**config.mk**
```make
export PLATFORM = ihp-sg13g2
export DESIGN_NAME = counter_game_flat
export DESIGN_NICKNAME = d
export VERILOG_FILES = /design/src/rtl/counter_game_pkg.sv /design/src/rtl/counter_game_if.sv /design/src/rtl/counter_game_tally.sv /design/src/rtl/counter_game.sv /design/src/flat_wrapper.sv
export SDC_FILE = /design/constraint.sdc
export NUM_CORES = 1
export LEC_CHECK = 0
export BUFFER_PORTS_ARGS = -buffer_cell sg13g2_buf_4
export CORE_AREA = 30 30 93 96
export CTS_BUF_LIST = sg13g2_buf_2
export DETAILED_ROUTE_END_ITERATION = 16
export DIE_AREA = 0 0 123 126
export GPL_TIMING_DRIVEN = 1
export PLACE_DENSITY_LB_ADDON = 0.25
export SETUP_SLACK_MARGIN = 0.15
export SYNTH_ARGS = -nofsm -noshare
export SYNTH_HDL_FRONTEND = slang
export SYNTH_SLANG_ARGS = --single-unit
```
**constraint.sdc**
```tcl
create_clock -name clk -period 0.95 [get_ports clk]
set_input_delay 0.285 -clock clk [delete_from_list [all_inputs] [get_ports clk]]
set_output_delay 0.285 -clock clk [all_outputs]
set_load 0.02 [all_outputs]
```
**src/rtl/counter_game_pkg.sv**
```systemverilog
// counter_game_pkg: shared types and constants for the counter game.
//   ctrl_e   - count command encoding carried on the control input
//   state_e  - game phase (PLAY while counting, OVER for one cycle)
//   WHO_*    - game result encodings driven on WHO
//   CNT_W / TALLY_W / TALLY_MAX - datapath widths and tally ceiling
package counter_game_pkg;

  localparam int CNT_W     = 2;
  localparam int TALLY_W   = 4;
  localparam int TALLY_MAX = 15;

  typedef enum logic [1:0] {
    UP1 = 2'b00,
    UP2 = 2'b01,
    DN1 = 2'b10,
    DN2 = 2'b11
  } ctrl_e;

  typedef enum logic {
    PLAY = 1'b0,
    OVER = 1'b1
  } state_e;

  localparam logic [1:0] WHO_NONE = 2'b00;
  localparam logic [1:0] WHO_WIN  = 2'b01;
  localparam logic [1:0] WHO_LOSE = 2'b10;

endpackage

```
**src/rtl/counter_game_if.sv**
```systemverilog
// counter_game_if: command and status bundle of the counter game.
//   control, INIT, load_value   - count command / parallel load (master -> slave)
//   WINNER, LOSER, GAMEOVER, WHO - registered game flags        (slave -> master)
//   main_counter, winner_count, loser_count - observation of internal state
interface counter_game_if;
  import counter_game_pkg::*;

  logic [1:0]         control;
  logic               INIT;
  logic [CNT_W-1:0]   load_value;
  logic               WINNER;
  logic               LOSER;
  logic               GAMEOVER;
  logic [1:0]         WHO;
  logic [CNT_W-1:0]   main_counter;
  logic [TALLY_W-1:0] winner_count;
  logic [TALLY_W-1:0] loser_count;

  modport master (
    output control, INIT, load_value,
    input  WINNER, LOSER, GAMEOVER, WHO, main_counter, winner_count, loser_count
  );

  modport slave (
    input  control, INIT, load_value,
    output WINNER, LOSER, GAMEOVER, WHO, main_counter, winner_count, loser_count
  );

endinterface

```
**src/rtl/counter_game_tally.sv**
```systemverilog
// game_tally: event tally that stops at TALLY_MAX and flags the increment
// that will reach it.
//   clk, rst  - clock, asynchronous active-high reset
//   inc       - count one event this cycle
//   clr       - synchronous clear (wins over inc)
//   count     - current tally
//   full_next - this cycle's increment takes the tally from 14 to 15
module game_tally
  import counter_game_pkg::*;
(
  input  logic               clk,
  input  logic               rst,
  input  logic               inc,
  input  logic               clr,
  output logic [TALLY_W-1:0] count,
  output logic               full_next
);

  localparam logic [TALLY_W-1:0] TOP = TALLY_W'(TALLY_MAX);
  localparam logic [TALLY_W-1:0] PRE = TALLY_W'(TALLY_MAX - 1);

  logic [TALLY_W-1:0] count_q, count_d;

  // Next tally: clear first, otherwise count up but never past the ceiling.
  always_comb begin
    count_d = count_q;
    if (clr) begin
      count_d = '0;
    end else if (inc && (count_q != TOP)) begin
      count_d = count_q + 4'd1;
    end else begin
      count_d = count_q;
    end
  end

  // Tally register.
  always_ff @(posedge clk or posedge rst) begin
    if (rst) begin
      count_q <= '0;
    end else begin
      count_q <= count_d;
    end
  end

  assign count     = count_q;
  assign full_next = inc && (count_q == PRE);

endmodule

```
**src/rtl/counter_game.sv**
```systemverilog
// counter_game: 2-bit up/down counter game. Landing on 3 is a win, landing
// on 0 is a loss; the first tally to reach 15 ends the game for one cycle,
// after which everything restarts from zero.
//   clk - clock (rising edge)
//   rst - asynchronous active-high reset
//   bus - counter_game_if.slave: commands in, registered flags and state out
module counter_game
  import counter_game_pkg::*;
(
  input  logic           clk,
  input  logic           rst,
  counter_game_if.slave  bus
);

  localparam logic [CNT_W-1:0] CNT_TOP = 2'd3;

  state_e           state_q, state_d;
  logic [CNT_W-1:0] cnt_q, cnt_d;
  logic [CNT_W-1:0] step_s;
  logic             winner_q, winner_d;
  logic             loser_q, loser_d;
  logic             gameover_q, gameover_d;
  logic [1:0]       who_q, who_d;
  logic             win_inc_s, lose_inc_s, tally_clr_s;
  logic             win_full_s, lose_full_s;
  logic [TALLY_W-1:0] win_cnt_s, lose_cnt_s;

  // Step to add modulo 4; a decrement is the two's-complement addend.
  always_comb begin
    step_s = 2'd0;
    case (ctrl_e'(bus.control))
      UP1:     step_s = 2'd1;
      UP2:     step_s = 2'd2;
      DN1:     step_s = 2'd3;
      DN2:     step_s = 2'd2;
      default: step_s = 2'd0;
    endcase
  end

  // Counter datapath and win/lose event detection.
  always_comb begin
    cnt_d       = cnt_q;
    winner_d    = 1'b0;
    loser_d     = 1'b0;
    win_inc_s   = 1'b0;
    lose_inc_s  = 1'b0;
    tally_clr_s = 1'b0;
    case (state_q)
      PLAY: begin
        if (bus.INIT) begin
          cnt_d = bus.load_value;
        end else begin
          cnt_d = cnt_q + step_s;
        end
        winner_d   = (cnt_d == CNT_TOP);
        loser_d    = (cnt_d == 2'd0);
        win_inc_s  = winner_d;
        lose_inc_s = loser_d;
      end
      OVER: begin
        // Restart clear: not a loss event even though the counter becomes 0.
        cnt_d       = 2'd0;
        tally_clr_s = 1'b1;
      end
      default: begin
        cnt_d       = 2'd0;
        tally_clr_s = 1'b1;
      end
    endcase
  end

  // Phase sequencing and game result; kept apart from the datapath block
  // because it depends on the tallies' full_next, which depend on the incs.
  always_comb begin
    state_d    = state_q;
    gameover_d = 1'b0;
    who_d      = WHO_NONE;
    case (state_q)
      PLAY: begin
        if (win_full_s) begin
          gameover_d = 1'b1;
          who_d      = WHO_WIN;
          state_d    = OVER;
        end else if (lose_full_s) begin
          gameover_d = 1'b1;
          who_d      = WHO_LOSE;
          state_d    = OVER;
        end else begin
          state_d = PLAY;
        end
      end
      OVER:    state_d = PLAY;
      default: state_d = PLAY;
    endcase
  end

  // State, counter and output flag registers.
  always_ff @(posedge clk or posedge rst) begin
    if (rst) begin
      state_q    <= PLAY;
      cnt_q      <= 2'd0;
      winner_q   <= 1'b0;
      loser_q    <= 1'b0;
      gameover_q <= 1'b0;
      who_q      <= WHO_NONE;
    end else begin
      state_q    <= state_d;
      cnt_q      <= cnt_d;
      winner_q   <= winner_d;
      loser_q    <= loser_d;
      gameover_q <= gameover_d;
      who_q      <= who_d;
    end
  end

  game_tally u_win_tally (
    .clk       (clk),
    .rst       (rst),
    .inc       (win_inc_s),
    .clr       (tally_clr_s),
    .count     (win_cnt_s),
    .full_next (win_full_s)
  );

  game_tally u_lose_tally (
    .clk       (clk),
    .rst       (rst),
    .inc       (lose_inc_s),
    .clr       (tally_clr_s),
    .count     (lose_cnt_s),
    .full_next (lose_full_s)
  );

  assign bus.WINNER       = winner_q;
  assign bus.LOSER        = loser_q;
  assign bus.GAMEOVER     = gameover_q;
  assign bus.WHO          = who_q;
  assign bus.main_counter = cnt_q;
  assign bus.winner_count = win_cnt_s;
  assign bus.loser_count  = lose_cnt_s;

endmodule

```
**src/flat_wrapper.sv**
```systemverilog
// flat-port wrapper written by rule: the top's interface ports become plain ports
module counter_game_flat import counter_game_pkg::*;
  (clk, rst, bus_control, bus_INIT, bus_load_value, bus_WINNER, bus_LOSER, bus_GAMEOVER, bus_WHO, bus_main_counter, bus_winner_count, bus_loser_count);
  counter_game_if bus_i ();
  input  logic clk;
  input  logic rst;
  input wire logic [$bits(bus_i.control)-1:0] bus_control;
  input wire logic [$bits(bus_i.INIT)-1:0] bus_INIT;
  input wire logic [$bits(bus_i.load_value)-1:0] bus_load_value;
  output wire logic [$bits(bus_i.WINNER)-1:0] bus_WINNER;
  output wire logic [$bits(bus_i.LOSER)-1:0] bus_LOSER;
  output wire logic [$bits(bus_i.GAMEOVER)-1:0] bus_GAMEOVER;
  output wire logic [$bits(bus_i.WHO)-1:0] bus_WHO;
  output wire logic [$bits(bus_i.main_counter)-1:0] bus_main_counter;
  output wire logic [$bits(bus_i.winner_count)-1:0] bus_winner_count;
  output wire logic [$bits(bus_i.loser_count)-1:0] bus_loser_count;
  assign bus_i.control = bus_control;
  assign bus_i.INIT = bus_INIT;
  assign bus_i.load_value = bus_load_value;
  assign bus_WINNER = bus_i.WINNER;
  assign bus_LOSER = bus_i.LOSER;
  assign bus_GAMEOVER = bus_i.GAMEOVER;
  assign bus_WHO = bus_i.WHO;
  assign bus_main_counter = bus_i.main_counter;
  assign bus_winner_count = bus_i.winner_count;
  assign bus_loser_count = bus_i.loser_count;
  counter_game u_core (.clk(clk), .rst(rst), .bus(bus_i));
endmodule
```
After elaboration in Yosys (flattened, before gate mapping)
Cells that the tools add are included.
{"block": "word_totals", "ram_bits": 0, "register_bits": 16, "latch_bits": 0, "inputBits": 7, "output_inout_bits": 15, "memories": 0, "romBits": 0, "elab_cells": 47}
{"block": "classes", "reduce_logical": 9, "magnitude_cmp": 0, "n_mul": 0, "n_mux": 18, "addsub": 3, "eq_ne": 8, "n_div": 0, "n_bitwise": 1, "shifts": 0}
{"cell": "2-to-1 mux 4 bit", "count": 4}
{"cell": "2-to-1 mux 2 bit", "count": 5}
{"cell": "adder 4 x 1 -> 4 bit, second input constant", "count": 2}
{"cell": "== test 4 bit, second input constant", "count": 2}
{"cell": "inequality test 4 bit, second input constant", "count": 2}
{"cell": "== test 2 bit, second input constant", "count": 3}
{"cell": "2-to-1 mux 1 bit", "count": 6}
{"cell": "case mux 2 bit (3 select lines)", "count": 1}
{"cell": "logical AND 1 bit", "count": 4}
{"cell": "zero test 2 bit", "count": 2}
{"cell": "case mux 2 bit (2 select lines)", "count": 1}
{"cell": "nonzero test 2 bit", "count": 2}
{"cell": "adder 2 bit", "count": 1}
{"cell": "== test 2 x 1 -> 1 bit, second input constant", "count": 1}
{"cell": "case mux 1 bit (2 select lines)", "count": 1}
{"cell": "OR reduction 2 bit", "count": 1}
{"cell": "NOT 1 bit", "count": 1}

Longest topological paths before layout
Gate-level depths: netlist (run 1).
{"block": "logic_depth", "ltp_word": 12, "mapped_depth": 5, "ltp_nobuf": 5}

Hierarchy
From an unflattened synthesis (run 1), not the netlist that was laid out.
{"block": "unflattened", "cells_unflattened": 74, "hier_area_um2": 1299.1}
{"module": "game_tally", "area_each_um2": 364.7, "n_inst": 2, "seq_area_each_um2": 196.0, "cells_per_inst": 22}
{"module": "counter_game", "area_each_um2": 569.7, "n_inst": 1, "seq_area_each_um2": 342.9, "cells_per_inst": 30}

Least setup slack after synthesis (run 1)
OpenSTA, ideal clock, no wires.
{"block": "synth_path", "path_kind": "register to register", "from": "reg u_core.cnt_q[0], in the netlist u_core.bus.main_counter[0]", "to": "reg u_core.u_lose_tally.count_q[3], in the netlist u_core.u_lose_tally.count[3]", "t_required_ns": 0.823, "n_path_buf": 0, "setup_ns": 0.127, "t_arrival_ns": 0.910, "synth_period_minus_slack_ns": 1.037, "setup_slack_ns": -0.087, "path_stages_with_launch": 6, "cell_sequence": "dfrbpq_1 xnor2_1 mux2_1 a21oi_2 nand4_1 a21oi_1"}
{"block": "synth_between", "elab_chain_cells": 7}
{"item": "start: declaration", "line_no": "counter_game.sv:18", "rtl": "logic [CNT_W-1:0] cnt_q, cnt_d;"}
{"item": "start signal: assignment", "line_no": "counter_game.sv:108", "rtl": "cnt_q <= cnt_d;"}
{"item": "adder 2 bit", "line_no": "counter_game.sv:53", "rtl": "cnt_d = cnt_q + step_s;"}
{"item": "2-to-1 mux 2 bit", "line_no": "counter_game.sv:50", "rtl": "if (bus.INIT) begin"}
{"item": "2-to-1 mux 2 bit", "line_no": "counter_game.sv:48", "rtl": "case (state_q)"}
{"item": "zero test 2 bit", "line_no": "counter_game.sv:56", "rtl": "loser_d = (cnt_d == 2'd0);"}
{"item": "2-to-1 mux 1 bit", "line_no": "counter_game.sv:48"}
{"item": "logical AND 1 bit", "line_no": "counter_game_tally.sv:29", "rtl": "end else if (inc && (count_q != TOP)) begin"}
{"item": "nonzero test 2 bit (no line)"}
{"item": "end signal: assignment", "line_no": "counter_game_tally.sv:41", "rtl": "count_q <= count_d;"}
{"item": "end: declaration", "line_no": "counter_game_tally.sv:22", "rtl": "logic [TALLY_W-1:0] count_q, count_d;"}
Every way passes these cells. The select of a mux whose other input is x is not followed.
A chain may end at the register's enable or synchronous reset.

Worst setup path after layout (run 1)
{"block": "layout_path", "from": "reg u_core.cnt_q[0], in the netlist u_core.bus.main_counter[0]", "to": "reg u_core.gameover_q, in the netlist u_core.bus.GAMEOVER"}
{"block": "layout_between", "elab_chain_cells": 9, "word_cells_on_any_way": 12, "classes_between": "add/sub: 1; eq/ne: 1; mux: 7; reduce/logical: 3"}
{"item": "adder 2 bit (*)", "line_no": "counter_game.sv:53"}
{"item": "2-to-1 mux 2 bit (*)", "line_no": "counter_game.sv:50"}
{"item": "2-to-1 mux 2 bit (*)", "line_no": "counter_game.sv:48"}
{"item": "zero test 2 bit", "line_no": "counter_game.sv:56"}
{"item": "2-to-1 mux 1 bit", "line_no": "counter_game.sv:48"}
{"item": "logical AND 1 bit", "line_no": "counter_game_tally.sv:46", "rtl": "assign full_next = inc && (count_q == PRE);"}
{"item": "2-to-1 mux 1 bit", "line_no": "counter_game.sv:84", "rtl": "end else if (lose_full_s) begin"}
{"item": "2-to-1 mux 1 bit (*)", "line_no": "counter_game.sv:80", "rtl": "if (win_full_s) begin"}
{"item": "2-to-1 mux 1 bit (*)", "line_no": "counter_game.sv:78", "rtl": "case (state_q)"}
{"item": "net u_core.gameover_d", "line_no": "counter_game.sv:22", "rtl": "logic gameover_q, gameover_d;"}
{"item": "end signal: assignment", "line_no": "counter_game.sv:111", "rtl": "gameover_q <= gameover_d;"}
{"item": "end: declaration", "line_no": "counter_game.sv:22"}
The timed path passes the listed nets; every way through them passes the cells marked *. The select of a mux whose other input is x is not followed.

==> out/metrics.yaml, run 1 <==
status: "finished with violations"
violations: "setup timing"
post-place-ws_ns: -0.2182
max_freq_mhz: 959.7
diodes: 0
core_area_um2: 4010
clk_pin_slew_ns: 0.05
finalSetupViolCount: 10
metal4_length_um: 26
p_per_area_nw_per_um2: 1374
grt_overflow: 0
worst-path-max-fanout: 8
drt_iter0_markers: 50
clk_latency_ns: 0.18
placementRows: 17
die_w_um: 123
firstDrtPassIters: 4
cp_top_family: "flip-flops"
crit_required_ns: 1.02
slew_headroom_pct: 93.03
clock-sinks: 15
syn-cell-area_um2: 1325
dpl.hpwl_um: 2142
route.vias.total: 677
synth_cells: 73
postCtsHoldBufs: 0
slowest_stage: "dfrbpq_2"
synth_area_per_cell_um2: 18.14
cts_tree: "done"
fin_skew_ns: 0.009579
grt_usage_pct: 2.648
n_tap_cell: 0
wire_per_inst_um: 23.05
timing.hold.ws_ns: 0.3422
grt_pass1_wl_um: 4413
io_pins: 22
fanout_violations: 0
gp_congestion: 0.5183
syn_nets: 80
rsz0062_at_grt: "true"
period_share_pct: 109.7
antenna_found_initial: 0
max-cap-violations: 0
wl_metal2_um: 1698
synth_warnings: 1
die_h_um: 126
top_layer: "Metal4"
wl_metal3_um: 1225
crit_chain: "xnor2_1 > mux2_1 > a21oi_2 > buf_1 > and2_1 > or2_1"
layout-drive-gt1-share_pct: 43.75
fin_ws_ns: -0.09201
syn2layout_area_growth_pct: 59.04
synth_seq_cells: 15
clock_path_buffers: 2
arrival_ns: 1.11
htreeDepth: 2
crit_path_start_kind: "flop"
layout.nets: 134
route.detailed.drc: 0
ant_nets: 0
hp-class: "reg2reg"
ir_worst_vdd_mv: 10.90
synth.distinct_cells: 25
wirelength_um: 2950
crit_type: "reg2reg"
crit_path_end_kind: "flop"
grt_pass1_vias: 684
ys_seq_area_share_pct: 55.48
root_buffer: "buf_2"
cts_buffers: 5
grt_max_degree: 9
period_needed_ns: 1.042
die_area_um2: 15500
start_util_pct: 33.03
final_hold_viol_count: 0
drv_slew: 0
path_buf_inv: 1
leakage_nw: 136.8
io_buffer_count: 21
critical_path.max_stage_delay_ns: 0.22
tightest_slew_ns: 0.1748
viasPerCell: 5.289
## power breakdown
| group | switching (mW) | internal (mW) |
|---|---|---|
| Combinational | 0.535 | 0.745 |
| Clock | 0.143 | 0.147 |
| Sequential | 0.130 | 1.19 |
| Total | 0.807 | 2.09 |
## state kept, by name, indices dropped and copies added, names as in the netlist
name / flops
u_core.bus.GAMEOVER: 1
u_core.bus.LOSER: 1
u_core.u_win_tally.count: 4
u_core.bus.WHO: 2
u_core.bus.main_counter: 2
u_core.u_lose_tally.count: 4
u_core.bus.WINNER: 1
## worst min-delay path, cell delays in order (launching register included)
cell and delay, ns:
dfrbpq_2 0.19, nand3_1 0.07, nor4_2 0.05
## routing by layer
metal   up-vias  track usage (%)
Metal2      292            6.603
Metal1      373                -
Metal4        0                0
Metal5        -                0
Metal3       12            4.277
## layout make-up
cell class | count | area [µm²]
multi-input cells | 54 | 604.2
flip-flops and latches | 15 | 753.0
clock buffers | 7 | 63.50
inverters | 3 | 16.33
clock inverters | 1 | 5.443
fillers | 231 | 1903
repair buffers | 48 | 664.1
## through the flow
step | instances | utilization [%] | cell area [µm²] | total power [mW] | TNS [ns]
2_1_floorplan | 73 | - | 1326 | 1.743 | -0.3952
3_3_place_gp | 107 | 43.17 | 1731 | 2.173 | -1.737
3_5_place_dp | 107 | 43.17 | 1731 | 2.188 | -1.809
4_1_cts | 122 | 47.60 | 1909 | 2.630 | -0.3664
5_1_grt | 128 | 52.53 | 2107 | 3.057 | -1.116
6_report | 128 | 52.53 | 2107 | 2.895 | -0.4572
## layout by cell type, fill, tap and decap left out, types with 3 or more instances in the layout
cell type and n:
a21oi_1 4, and3_1 4, buf_1 20, buf_2 11, buf_4 14, buf_8 8
dfrbpq_1 5, dfrbpq_2 10, inv_1 4, nand2_1 5, nand3_1 3, nor2_1 3
nor2b_1 4, nor3_1 5, nor3_2 3
## worst paths after layout
path	start	end	slack, ns	cells after the start
max in group asynchronous	rst	u_core.u_win_tally.count[1]	0.34	3
max	u_core.bus.main_counter[0]	u_core.bus.GAMEOVER	-0.09	6
min	u_core.u_win_tally.count[2]	u_core.bus.WHO[0]	0.34	2
min reg2reg	u_core.u_win_tally.count[2]	u_core.bus.WHO[0]	0.34	2
min in group asynchronous	rst	u_core.u_lose_tally.count[2]	0.36	2
max reg2reg	u_core.bus.main_counter[0]	u_core.bus.GAMEOVER	-0.09	6
## kinds of logic after synthesis
group | after synthesis | share of synthesized area [%]
and+or+nand+nor | 41 | 30.41
DFF | 15 | 55.48
AOI/OAI and AO/OA | 8 | 6.301
buffers and inverters | 4 | 1.781
xor gates and xnor gates | 3 | 3.288
muxes | 2 | 2.740
## Yosys cell counts (all sizes together)
| cell type | count | area share, % |
|---|---|---|
| buf | 1 | 0.55 |
| and3 | 4 | 3.8 |
| o21ai | 1 | 0.68 |
| nor3 | 8 | 6.6 |
| nand2 | 6 | 3.3 |
| a221oi | 1 | 1.1 |
| inv | 3 | 1.2 |
| nand4 | 1 | 0.82 |
| nor4 | 1 | 0.82 |
| and2 | 2 | 1.4 |
| mux2 | 2 | 2.7 |
| nand3 | 3 | 2.1 |
| and4 | 2 | 2.2 |
| nor2 | 5 | 2.7 |
| dfrbpq | 15 | 55 |
| nand2b | 1 | 0.68 |
| or3 | 1 | 0.96 |
| a21oi | 6 | 4.5 |
| xnor2 | 1 | 1.1 |
| or2 | 1 | 0.68 |
| nor2b | 6 | 4.4 |
| xor2 | 2 | 2.2 |
## what timing repair did
item	CTS	global route
endpoints found under the setup margin	22	24
resized for setup	12	20
setup buffers	7	6
pin swaps	3	4
Power figures use the tool's default switching activity.
==> inputs of run 2 (changes only) <==
--- a/config.mk
+++ b/config.mk
@@ -5,6 +5,7 @@
 export SDC_FILE = /design/constraint.sdc
 export NUM_CORES = 1
 export LEC_CHECK = 0
+export ABC_CLOCK_PERIOD_IN_PS = 950
 export BUFFER_PORTS_ARGS = -buffer_cell sg13g2_buf_4
 export CORE_AREA = 30 30 93 96
 export CTS_BUF_LIST = sg13g2_buf_2
@@ -12,7 +13,7 @@
 export DIE_AREA = 0 0 123 126
 export GPL_TIMING_DRIVEN = 1
 export PLACE_DENSITY_LB_ADDON = 0.25
-export SETUP_SLACK_MARGIN = 0.15
+export SETUP_SLACK_MARGIN = 0.4
 export SYNTH_ARGS = -nofsm -noshare
 export SYNTH_HDL_FRONTEND = slang
 export SYNTH_SLANG_ARGS = --single-unit
==> run 2 against run 1 <==
Net effect: the run still ends with setup timing unresolved; die area is the same; clock skew grew 0.0014 ns; register-to-register slack is essentially flat; fmax is essentially flat; via count grew 6.1%; largest cell class is now buffers.
==> out/metrics.yaml, run 2 (same netlist as run 1, synthesis figures left out) <==
crit_path_start_kind: "flop"
antenna_found_initial: 0  # unchanged
place_inst: 109  # +1.9%
finalSetupViolCount: 10  # unchanged
reg2reg_depth: 7  # +1
layout_commonest_cell: "buf_1"
arrival_ns: 1.09  # -0.02 ns
mostFrequentLayoutCells: "27 x buf_1, 18 x buf_8, 13 x buf_2, 13 x dfrbpq_2, 7 x buf_4"
max-cap-violations: 0  # unchanged
crit_start: "u_core.bus.main_counter[0]"
p_per_area_nw_per_um2: 1358  # -1.2%
clk_pin_slew_ns: 0.06  # about the same
n_tap_cell: 0  # unchanged
clock_path_buffers: 2  # unchanged
total_power_mw: 3.112  # +7.5%
path_common_cell: "buf_1"
dpl.hpwl_um: 2236  # +4.4%
layout.nets: 145  # +8.2%
grt_pass1_wl_um: 4881  # +11%
grt_max_degree: 9  # unchanged
tns_ns: -0.3470  # +0.1102 ns
grt_usage_pct: 2.886  # +0.24 points
io_buffer_count: 21  # unchanged
rsz0062_at_grt: "true"
crit_type: "reg2reg"
route.detailed.drc: 0  # unchanged
cts_buffers: 5  # unchanged
crit_required_ns: 1.00  # -0.02 ns
ir_worst_vdd_mv: 7.435  # -32%
drv_slew: 0  # unchanged
final_hold_viol_count: 0  # unchanged
violations: "setup timing"
leakage_nw: 125.3  # -8.4%
crit_path_end_kind: "flop"
grt_pass1_vias: 749  # +9.5%
endpoint: "u_core.u_lose_tally.count[3]"
fin_skew_ns: 0.01095  # +0.001371 ns
path_buf_inv: 2  # +1
reg2reg_from: "u_core.bus.main_counter[0]"
tightest_slew_ns: 0.1990  # +0.02423 ns
clk_latency_ns: 0.18  # about the same
regToRegSetupSlack_ns: -0.09  # about the same
syn2layout_area_growth_pct: 73.01
status: "finished with violations"
root_buffer: "buf_2"
start_util_pct: 33.03  # unchanged
firstDrtPassIters: 4  # unchanged
fin_ws_ns: -0.09252  # -0.0005113 ns
crit_cells: 7  # +1
placed_area_um2: 1756  # +1.5%
drt_iter0_markers: 40  # -20%
stdcell_count: 139  # +8.6%
slew_headroom_pct: 92.06  # -0.97 points
period_needed_ns: 1.043  # +0.0005113 ns
io_pins: 22  # unchanged
critical_path.max_stage_delay_ns: 0.21  # about the same
fin_area_um2: 2292  # +8.8%
clock-sinks: 15  # unchanged
layout-drive-gt1-share_pct: 48.20  # +4.5 points
diodes: 0  # unchanged
gp_congestion: 0.5064  # -2.3%
htreeDepth: 2  # unchanged
slowest_stage: "dfrbpq_2"
fanout_violations: 0  # unchanged
die_area_um2: 15500  # unchanged
route.vias.total: 718  # +6.1%
cp_top_family: "compound AO/OA/AOI/OAI gates"
core_area_um2: 4010  # unchanged
hp-class: "in2async"
worst-path-max-fanout: 5  # -3
grt_overflow: 0  # unchanged
timing.hold.ws_ns: 0.3357  # -0.006470 ns
die_h_um: 126  # unchanged
max_freq_mhz: 959.2  # about the same
placementRows: 17  # unchanged
crit_chain: "buf_1 > xor2_1 > o21ai_1 > a21oi_2 > buf_1 > nand4_1 > a21oi_1"
r2r_end: "u_core.u_lose_tally.count[3]"
viasPerCell: 5.165  # -2.3%
cts_tree: "done"
wirelength_um: 3206  # +8.7%
wire_per_inst_um: 23.06  # about the same
die_w_um: 123  # unchanged
period_share_pct: 109.7  # about the same
ant_nets: 0  # unchanged
==> run 2: cell count changes in the layout (fill, tap and decap cells not counted), moves of 2 or more <==
cell | previous run | this run
buf_8 | 8 | 18
dfrbpq_2 | 10 | 13
buf_2 | 11 | 13
buf_1 | 20 | 27
buf_4 | 14 | 7
dfrbpq_1 | 5 | 2
==> run 2: layer usage <==
layer	wire length, µm	track usage [%]	vias up	part of all wire (%)
Metal2	1884	7.439	314	59
Metal5	0	0	-	0
Metal4	37	0	0	1.2
Metal1	-	-	396	-
Metal3	1284	4.480	8	40
==> run 2: what timing repair did <==
action,4_1_cts,5_1_grt
pin swaps,9,5
resized for setup,28,20
setup buffers,13,9
hold buffers,0,0
setup endpoints to repair,30,30
gates cloned,0,0
==> run 2: through the flow <==
| step | setup slack [ns] | utilization [%] |
|---|---|---|
| final | -0.09252 | 57.15 |
| after global routing | -0.1526 | 57.15 |
| after global placement | -0.1746 | 43.80 |
| after floorplan | -0.07625 | - |
| after detailed placement | -0.1947 | 43.80 |
| after CTS | -0.03999 | 52.53 |
==> run 2: layout make-up <==
type | instances | area [µm²]
clock buffers | 7 | 63.50
clock inverters | 1 | 5.443
fillers | 234 | 1718
inverters | 3 | 21.77
multi-input cells | 54 | 620.5
flip-flops and latches | 15 | 758.4
repair buffers | 59 | 821.9
==> run 2: how the worst min path moves through the flow <==
stage	startpoint	endpoint	slack, ns	cells past startpoint
final	rst	u_core.u_win_tally.count[3]	0.34	2
after global routing	rst	u_core.u_win_tally.count[3]	0.31	2
after CTS	rst	u_core.u_win_tally.count[3]	0.33	2
after detailed placement	u_core.u_win_tally.count[0]	u_core.u_win_tally.count[0]	0.33	2
after global placement	u_core.u_win_tally.count[0]	u_core.u_win_tally.count[0]	0.33	2
after floorplan	u_core.bus.GAMEOVER	u_core.u_lose_tally.count[0]	0.35	1
==> run 2: where the power goes <==
part,switching (mW),total (mW),internal (mW)
clock network,0.143,0.291,0.147
logic,0.576,1.47,0.893
registers,0.150,1.35,1.20
total,0.869,3.11,2.24
==> inputs of run 3 (changes only) <==
--- a/config.mk
+++ b/config.mk
@@ -7,10 +7,12 @@
 export LEC_CHECK = 0
 export ABC_CLOCK_PERIOD_IN_PS = 950
 export BUFFER_PORTS_ARGS = -buffer_cell sg13g2_buf_4
-export CORE_AREA = 30 30 93 96
+export CELL_PAD_IN_SITES_DETAIL_PLACEMENT = 2
+export CELL_PAD_IN_SITES_GLOBAL_PLACEMENT = 2
+export CORE_MARGIN = 30
+export CORE_UTILIZATION = 31
 export CTS_BUF_LIST = sg13g2_buf_2
 export DETAILED_ROUTE_END_ITERATION = 16
-export DIE_AREA = 0 0 123 126
 export GPL_TIMING_DRIVEN = 1
 export PLACE_DENSITY_LB_ADDON = 0.25
 export SETUP_SLACK_MARGIN = 0.4
==> run 3 against run 2 <==
Net effect: the run still ends with setup timing unresolved; final cell count rose by 1.4%; highest routed layer is now Metal3; sequential cell count did not move; critical endpoint is now u_core.bus.GAMEOVER; largest cell class unchanged; via count rose by 4.7%; critical path type unchanged.
==> out/metrics.yaml, run 3 (same netlist as run 1, synthesis figures left out) <==
grt_pass1_vias: 761  # +1.6%
clk_latency_ns: 0.20  # +0.02 ns
htreeDepth: 2  # unchanged
grt_max_degree: 9  # unchanged
wl_metal2_um: 2362  # +25%
tightest_slew_ns: 0.1483  # -0.05064 ns
grt_usage_pct: 3.266  # +0.38 points
leakage_nw: 136.7  # +9.1%
mostFrequentLayoutCells: "33 x buf_1, 15 x buf_8, 12 x buf_2, 12 x dfrbpq_2, 7 x buf_4"
wirelength_um: 3902  # +22%
antenna_found_initial: 0  # unchanged
layout-drive-gt1-share_pct: 40.43  # -7.8 points
drv_slew: 0  # unchanged
root_buffer: "buf_2"
diodes: 0  # unchanged
drt_iter0_markers: 46  # +15%
layout.nets: 147  # +1.4%
crit_path_start_kind: "flop"
arrival_ns: 1.16  # +0.07 ns
period_needed_ns: 1.081  # +0.03871 ns
crit_type: "reg2reg"
multi_input_area_um2: 602.4  # -2.9%
path_buf_inv: 2  # unchanged
total_power_mw: 3.141  # +0.95%
grt_pass1_wl_um: 5421  # +11%
die_w_um: 125.4  # +1.9%
io_pins: 22  # unchanged
placementRows: 17  # unchanged
cts_tree: "done"
ir_worst_vdd_mv: 6.434  # -13%
io_buffer_count: 21  # unchanged
dpl.hpwl_um: 2502  # +12%
clock-sinks: 15  # unchanged
finalSetupViolCount: 13  # +3
rsz0062_at_grt: "true"
die_area_um2: 15720  # +1.4%
clk_pin_slew_ns: 0.06  # about the same
layout_commonest_cell: "buf_1"
nFillCells: 264  # +13%
fin_skew_ns: 0.01037  # -0.0005825 ns
period_share_pct: 113.8  # +4.1 points
tns_ns: -0.7373  # -0.3903 ns
gp_congestion: 0.5161  # +1.9%
worst-path-max-fanout: 6  # +1
ant_nets: 0  # unchanged
register_area_um2: 756.6  # -0.24%
crit_path_end_kind: "flop"
syn2layout_area_growth_pct: 68.77
status: "finished with violations"
critical_path.max_stage_delay_ns: 0.22  # about the same
firstDrtPassIters: 3  # -1
max_freq_mhz: 924.9  # -3.6%
slew_headroom_pct: 94.08  # +2.0 points
cp_top_family: "compound AO/OA/AOI/OAI gates"
grt_overflow: 0  # unchanged
violations: "setup timing"
wl_metal3_um: 1540  # +20%
hp-class: "in2async"
n_tap_cell: 0  # unchanged
crit_required_ns: 1.03  # +0.03 ns
route.vias.total: 752  # +4.7%
clock_path_buffers: 2  # unchanged
p_per_area_nw_per_um2: 1405  # +3.5%
route.detailed.drc: 0  # unchanged
start_util_pct: 31.81  # -1.2 points
core_area_um2: 4164  # +3.8%
wire_per_inst_um: 27.67  # +20%
cts_buffers: 5  # unchanged
slowest_stage: "dfrbpq_2"
max-cap-violations: 0  # unchanged
fanout_violations: 0  # unchanged
metal4_length_um: 0  # -100%
viasPerCell: 5.333  # +3.2%
fin_ws_ns: -0.1312  # -0.03871 ns
die_h_um: 125.4  # -0.50%
final_hold_viol_count: 0  # unchanged
crit_chain: "buf_1 > xor2_1 > o21ai_1 > a21oi_2 > buf_2 > and2_1 > or2_1"
==> run 3: worst paths after layout <==
| kind | from | end | slack [ns] | cells past startpoint |
|---|---|---|---|---|
| max | u_core.bus.main_counter[0] | u_core.bus.GAMEOVER | -0.13 | 7 |
| min | rst | u_core.bus.main_counter[1] | 0.31 | 2 |
| max reg2reg | u_core.bus.main_counter[0] | u_core.bus.GAMEOVER | -0.13 | 7 |
| min reg2reg | u_core.u_win_tally.count[3] | u_core.u_win_tally.count[3] | 0.35 | 2 |
| max in group asynchronous | rst | u_core.bus.WHO[0] | 0.47 | 3 |
| min in group clk | u_core.u_win_tally.count[3] | u_core.u_win_tally.count[3] | 0.35 | 2 |
==> run 3: routing by layer <==
| metal | share of wire (%) | up-vias | GRT usage, % |
|---|---|---|---|
| Metal1 | - | 401 | - |
| Metal2 | 61 | 351 | 8.336 |
| Metal3 | 39 | 0 | 5.106 |
| Metal5 | 0 | - | 0 |
| Metal4 | 0 | 0 | 0 |
==> run 3: area by class of cell <==
type                    instances  share of cell area [%]
clock buffers                   7                   2.841
clock inverters                 1                  0.2435
inverters                       3                  0.9740
multi-input cells              54                   26.95
flip-flops and latches         15                   33.85
repair buffers                 61                   35.15
==> run 3: through the flow <==
stage	setup slack (ns)	util [%]	instances	hold slack, ns	area, µm²
3_3_place_gp	-0.1934	42.53	111	0.3293	1771
4_1_cts	-0.08630	50.63	130	0.3117	2108
6_report	-0.1312	53.68	141	0.3130	2235
2_1_floorplan	-0.07625	-	73	0.3524	1332
5_1_grt	-0.2012	53.68	141	0.2995	2235
3_5_place_dp	-0.2453	42.53	111	0.3304	1771
==> run 3: where the power goes <==
part	switching [mW]	internal, mW
registers	0.144	1.20
logic	0.623	0.861
clock network	0.170	0.147
total	0.936	2.21
==> run 3: timing repair <==
| action | 4_1_cts | 5_1_grt |
|---|---|---|
| hold buffers | 0 | 0 |
| endpoints found under the setup margin | 30 | 30 |
| setup buffers | 11 | 11 |
| gates resized for setup | 28 | 9 |
| pin swaps | 7 | 3 |
